--- src/rtl/l2_writeback_buffer.sv ---
// Dirty-victim write-back FIFO between L2 and DRAM with address lookup and coalescing of unissued lines.
// Latency: a line pushed into an empty idle buffer raises aw_valid one cycle later; the drain is AW -> W -> B, one line at a time.
// Backpressure: wb_ready drops when all DEPTH entries are valid; AW/W hold stable until ready; the head leaves only on b_valid.
module l2_writeback_buffer #(
  parameter int DEPTH  = 4,
  parameter int LINE_W = 512,
  parameter int ADDR_W = 32
) (
  input  logic                     clock,
  input  logic                     reset,
  input  logic                     wb_valid,
  output logic                     wb_ready,
  input  logic [ADDR_W-1:0]        wb_addr,
  input  logic [LINE_W-1:0]        wb_data,
  input  logic [ADDR_W-1:0]        lookup_addr,
  output logic                     lookup_hit,
  output logic [LINE_W-1:0]        lookup_data,
  output logic [$clog2(DEPTH):0]   occupancy,
  output logic                     wr_err,
  output logic [ADDR_W-1:0]        aw_addr,
  output logic                     aw_valid,
  input  logic                     aw_ready,
  output logic [1:0]               aw_len,
  output logic [1:0]               aw_size,
  output logic [1:0]               aw_burst,
  output logic [LINE_W-1:0]        w_data,
  output logic                     w_valid,
  input  logic                     w_ready,
  output logic [63:0]              w_strb,
  output logic                     w_last,
  input  logic                     b_valid,
  input  logic                     b_resp,
  output logic                     b_ready
);

  localparam int PW    = $clog2(DEPTH);
  localparam int TAG_W = ADDR_W - 6;
  localparam logic [PW:0] DEPTH_C = (PW+1)'(DEPTH);

  typedef enum logic [1:0] {S_IDLE, S_AW, S_W, S_B} state_t;

  state_t              state, state_nxt;
  logic [TAG_W-1:0]    tag_q  [DEPTH];
  logic [LINE_W-1:0]   data_q [DEPTH];
  logic [DEPTH-1:0]    vld_q;
  logic [PW-1:0]       head, tail;

  logic [TAG_W-1:0]    wb_tag, lk_tag;
  logic                push, pop, locked;
  logic                co_hit;
  logic [PW-1:0]       co_idx, wr_idx;
  logic                unused_low_bits;

  assign wb_tag = wb_addr[ADDR_W-1:6];
  assign lk_tag = lookup_addr[ADDR_W-1:6];
  assign unused_low_bits = ^{wb_addr[5:0], lookup_addr[5:0]};

  // Ready depends only on registered occupancy so a same-cycle pop never feeds back into the L2.
  assign wb_ready = !reset && (occupancy < DEPTH_C);
  assign push     = wb_valid && wb_ready;
  assign pop      = (state == S_B) && b_valid;
  assign locked   = (state != S_IDLE);

  // Find an unlocked entry holding the pushed line; the in-flight head is never rewritten.
  always_comb begin
    co_hit = 1'b0;
    co_idx = '0;
    for (int i = 0; i < DEPTH; i++) begin
      if (vld_q[i] && (tag_q[i] == wb_tag) && !(locked && (PW'(i) == head))) begin
        co_hit = 1'b1;
        co_idx = PW'(i);
      end
    end
    wr_idx = co_hit ? co_idx : tail;
  end

  // Lookup: take the head if it matches, then let any newer match override it.
  always_comb begin
    lookup_hit  = 1'b0;
    lookup_data = '0;
    if (vld_q[head] && (tag_q[head] == lk_tag)) begin
      lookup_hit  = 1'b1;
      lookup_data = data_q[head];
    end
    for (int i = 0; i < DEPTH; i++) begin
      if (vld_q[i] && (tag_q[i] == lk_tag) && (PW'(i) != head)) begin
        lookup_hit  = 1'b1;
        lookup_data = data_q[i];
      end
    end
  end

  // Control state: pointers, valid bits, occupancy, sticky error and drain state.
  always_ff @(posedge clock or posedge reset) begin
    if (reset) begin
      state     <= S_IDLE;
      head      <= '0;
      tail      <= '0;
      vld_q     <= '0;
      occupancy <= '0;
      wr_err    <= 1'b0;
    end else begin
      state <= state_nxt;
      if (push && !co_hit) begin
        vld_q[tail] <= 1'b1;
        tail        <= tail + PW'(1);
      end
      if (pop) begin
        vld_q[head] <= 1'b0;
        head        <= head + PW'(1);
        if (b_resp) wr_err <= 1'b1;
      end
      case ({push && !co_hit, pop})
        2'b10:   occupancy <= occupancy + (PW+1)'(1);
        2'b01:   occupancy <= occupancy - (PW+1)'(1);
        default: occupancy <= occupancy;
      endcase
    end
  end

  // Line storage; contents are qualified by vld_q so it needs no reset.
  always_ff @(posedge clock) begin
    if (push) begin
      tag_q[wr_idx]  <= wb_tag;
      data_q[wr_idx] <= wb_data;
    end
  end

  // Drain FSM: one AW, one W beat, then wait for the B response before popping.
  always_comb begin
    state_nxt = state;
    aw_valid  = 1'b0;
    w_valid   = 1'b0;
    b_ready   = 1'b0;
    case (state)
      S_IDLE: if (occupancy != '0) state_nxt = S_AW;
      S_AW: begin
        aw_valid = 1'b1;
        if (aw_ready) state_nxt = S_W;
      end
      S_W: begin
        w_valid = 1'b1;
        if (w_ready) state_nxt = S_B;
      end
      S_B: begin
        b_ready = 1'b1;
        if (b_valid) state_nxt = S_IDLE;
      end
      default: state_nxt = S_IDLE;
    endcase
  end

  assign aw_addr  = aw_valid ? {tag_q[head], 6'b0} : '0;
  assign w_data   = w_valid ? data_q[head] : '0;
  assign w_last   = w_valid;
  assign aw_len   = 2'b00;
  assign aw_size  = 2'b11;
  assign aw_burst = 2'b01;
  assign w_strb   = '1;

endmodule

--- config.mk ---
export PLATFORM = asap7
export DESIGN_NAME = l2_writeback_buffer
export DESIGN_NICKNAME = d
export VERILOG_FILES = /design/src/rtl/l2_writeback_buffer.sv
export SDC_FILE = /design/constraint.sdc
export NUM_CORES = 2
export LEC_CHECK = 0
export ABC_AREA = 1
export BUFFER_PORTS_ARGS = -buffer_cell BUFx2_ASAP7_75t_R
export CORE_AREA = 1 1 67.1 67.3
export CORNER = TC
export CTS_CLUSTER_DIAMETER = 15
export DETAILED_ROUTE_END_ITERATION = 12
export DIE_AREA = 0 0 68.1 68.3
export PLACE_DENSITY = 0.66
export SKIP_CTS_REPAIR_TIMING = 1
export SLEW_MARGIN = 10
export SYNTH_ARGS = -nofsm -noshare
export SYNTH_HDL_FRONTEND = slang
export SYNTH_SLANG_ARGS = --single-unit
--- constraint.sdc ---
# times in ps, capacitances in fF
create_clock -name clock -period 555 [get_ports clock]
set_input_delay 27.75 -clock clock [delete_from_list [all_inputs] [get_ports clock]]
set_output_delay 27.75 -clock clock [all_outputs]
set_load 1 [all_outputs]
==> summary.txt <==
Yosys
  • Portion of synthesized cell area occupied by the leading cell type: 0.321
  • Library cell with the largest summed area after synthesis: DFFHQNx1_ASAP7_75t_R
  • Synthesized area: between 0.0015 and 0.002 mm2
  • Library cell with the highest instance count after synthesis: OAI21x1_ASAP7_75t_R
  • Share of async-settable or async-resettable flops after synthesis: 0.00646
  • Sequential fraction of the synthesis area: 0.324
  • Number of register bits inferred by synthesis: about 2.2k
  • Avg Inst Size Synth: around 0.12 um2
  • Primary FF master, synth: DFFHQNx1_ASAP7_75t_R
  • Synth Warn #: 1
  • Top cells by area, synth: DFFHQNx1_ASAP7_75t_R (32%), OAI21x1_ASAP7_75t_R (19%), NAND2x1_ASAP7_75t_R (9.8%)
  • Most common library cells after synthesis: OAI21x1_ASAP7_75t_R (3,234), INVx1_ASAP7_75t_R (2,739), NAND2x1_ASAP7_75t_R (2,199)
  • Yosys cell types: around 40
  • Cells after synthesis: 16.5k

Place
  • Post-Place Cells: between 15k and 20k
  • Total of buffers placed on input and output ports: ~1.6k
  • Global placement routability congestion: about 0.64
  • Setup Slack @ Placement: ~6 ps
  • Detailed Place HPWL: approximately 45,000 um

STA
  • Max-slew violation count: 43
  • Slew at the pin closest to its max-slew limit: 343 ps
  • Final critical path time including I/O delays and setup: about 700 ps
  • Count of final hold-check violations: 0
  • Final setup violation count: ~1.2k
  • Ratio of final minimum period to clock period: 1.25
  • Unrepaired setup endpoints after global routing: yes
  • Final critical-path setup slack: -136 ps
  • Worst-case headroom to the max-slew limit: -0.0721
  • Fmax: roughly 1400 MHz
  • Setup clock skew after layout: roughly 14 ps

Clock network
  • TritonCTS Buffers: about 140
  • Clock Pin Slew Worst Setup and Hold Paths: 17 ps
  • CTS tree: done
  • Clock latency on the worst-skew pair: about 130 ps
  • Total number of clock tree sinks: roughly 2.2k
  • Max H-tree Level: 4
  • Root buf cell: BUFx16f_ASAP7_75t_R
  • Maximum clock path buffer count: 4

Critical path
  • Kind of launch point of the worst setup path: flip-flop
  • Terminus of the critical flop-to-flop path: data_q[1][458]$_DFFE_PP_
  • Depth of the most critical reg-to-reg path: 17
  • R2R Setup Slk: -59 ps
  • Critical Path Sink Type: output port
  • Critical path peak fanout: about 90
  • WS Path Type: reg -> out
  • Critical R2R Launch: head[0]$_DFFE_PP0P_
  • Req. time, crit path: around 530 ps
  • Crit path DAT: between 600 and 700 ps

Die
  • Initial core utilization: 0.447
  • Row count: about 250
  • Horiz. Die Dim: around 68 um
  • Die area: ~0.0047 mm2
  • Core area: approximately 0.0044 mm2
  • I/O pins: 1,719
  • Height of the die: just under 70 um

Detailed routing
  • Number of optimization iterations in the first detailed-route pass: 5
  • Detailed-route wire length per cell: 2.92 um
  • Vias post-DR: roughly 170k
  • Post-route ant nets: 0
  • M3 WL post-DR: between 20,000 and 30,000 um
  • Routed wire length: a little over 60,000 um
  • M2 Routed Length: ~21,000 um
  • DRC: 0
  • Number of vias per cell after detailed routing: ~7.8
  • Initial drt markers: ~3.0k
  • Detail Route M4 WL: 9690 um

Global routing
  • GRT overflow: 0
  • Tot GR Track Use: 0.148
  • Global-route wire length before repair: 83,900 um
  • Via count of the first global-routing pass: 127k
  • Pin count of the biggest net entering global routing: 109

Status
  • Violated checks: slew limit, setup timing
  • Run status: finished, violations left

Pwr
  • Total internal power: ~18,000 uW
  • Tot Pwr: 28,300 uW
  • Reported leakage power: about 2.3 uW
  • Power share of the clock group: 0.160
  • P per Cell Area: around 12,000 mW/mm2
  • Total net switching power: 10,800 uW
  • Reg power frac: 0.370
  • Power share of the combinational group: 0.470
  • Worst voltage drop across the vdd grid: about 4.5 mV
  • Net Sw Frac: 0.380

Job
  • Max-cap violations: 0

Min path
  • Worst min path class: in -> reg
  • Worst hold path startpoint: wb_data[216]
  • Cell count of the worst hold path: 7
  • Hold Path End: data_q[1][216]$_DFFE_PP_

Final layout
  • Number of nets in the layout: ~21k
  • Antenna cells: 0
  • Number of standard cells in the final layout excluding fillers: ~21k
  • Share of final-layout standard cells stronger than drive strength 1: 0.351
  • Area delta synth->final: 20.6%
==> cell families after synthesis <==
group,count (synthesis),synth area share
compound gates,5944,0.359
other cells,2,0.0000448
flops,2166,0.324
xor+xnor,141,0.0116
buf+inv,4122,0.117
simple gates,4102,0.189
==> power groups by stage <==
| stage | clock network (uW) | logic, uW | registers, uW |
|---|---|---|---|
| floorplan | 0 | 10500 | 10400 |
| global placement | 0 | 12600 | 10600 |
| detailed placement | 0 | 12700 | 10600 |
| CTS | 4540 | 12700 | 10500 |
| global route | 4680 | 13900 | 10600 |
| finish | 4530 | 13300 | 10500 |
==> layer usage <==
layer  up-vias  GRT usage  part of all wire
M2       89779      0.342              0.34
M5          32     0.0375             0.038
M4        1804     0.0666              0.16
M7           -          0           0.00011
M6          18    0.00173           0.00080
M3       12967      0.279              0.46
M1       60989          -                 -
==> registers in the layout, summed over array words and instances (netlist names) <==
signal / flops
tag_q: 104
vld_q: 4
state: 2
tail: 2
head: 2
data_q: 2048
occupancy: 3
wr_err: 1
==> per-stage QoR <==
stage               area, um2  hold WS (ps)  setup TNS (ps)  utilization
finish                   2360          10.7          -79498        0.539
global route             2360        -0.357         -110106        0.539
CTS                      2140          -111          -92529        0.490
detailed placement       2070          52.0               0        0.474
global placement         2070          52.0               0        0.474
floorplan                1960          32.3               0            -
==> worst max-delay path by stage <==
stage                                   start                       end  slack [ps]  cells past startpoint
after floorplan           head[1]$_DFFE_PP0P_          lookup_data[480]         116                     16
after global placement    head[0]$_DFFE_PP0P_          lookup_data[240]           7                     18
final                     head[0]$_DFFE_PP0P_          lookup_data[443]        -136                     14
after CTS                 head[0]$_DFFE_PP0P_          lookup_data[240]        -152                     18
after detailed placement  head[0]$_DFFE_PP0P_  data_q[1][458]$_DFFE_PP_           6                     16
after global routing      head[0]$_DFFE_PP0P_          lookup_data[425]        -164                     14
==> cells in the final DEF (no fill, tap or decap), drive strengths merged, types with 8 or more instances in the layout <==
cell type  netlist  final
BUF           1357   5337
NOR3            20     20
TIELO            1      9
AO221          510    510
DFFASRHQN       14     14
AND2          1557   1557
AOI22           36     36
AO21           527    527
XOR2            91     91
OA21            24     24
OAI22           14     14
AO22           516    516
NAND2         2295   2295
AOI21         1073   1073
NAND3           28     28
TIEHI            1     81
DFFHQN        2152   2152
OR4              8      8
AND4            12     12
INV           2765   2794
NOR2           163    163
XNOR2           50     50
OAI21         3234   3234
==> worst max-delay path, stage by stage, from the launching register on <==
cell and delay, ps:
DFFASRHQNx1_ASAP7_75t_R 75, BUFx6f_ASAP7_75t_R 34, BUFx3_ASAP7_75t_R 23, NAND2x2_ASAP7_75t_R 25, AND3x1_ASAP7_75t_R 34, NAND3x1_ASAP7_75t_R 10, OR3x1_ASAP7_75t_R 28, INVx1_ASAP7_75t_R 18
NAND3x2_ASAP7_75t_R 24, BUFx6f_ASAP7_75t_R 29, BUFx24_ASAP7_75t_R 42, AND2x2_ASAP7_75t_R 57, AOI21x1_ASAP7_75t_R 15, OAI21x1_ASAP7_75t_R 12, BUFx2_ASAP7_75t_R 25
==> cell type report <==
cell class,instances,area [um2]
Fill cell,21724,2010
Multi-Input combinational cell,10187,1090
Sequential cell,2166,633
Timing Repair Buffer,5145,412
Inverter,2765,122
Clock buffer,192,67.0
Tap cell,737,21.5
Clock inverter,33,4.32
Tie cell,90,3.94
No activity file was read; power rests on OpenSTA's default activity.
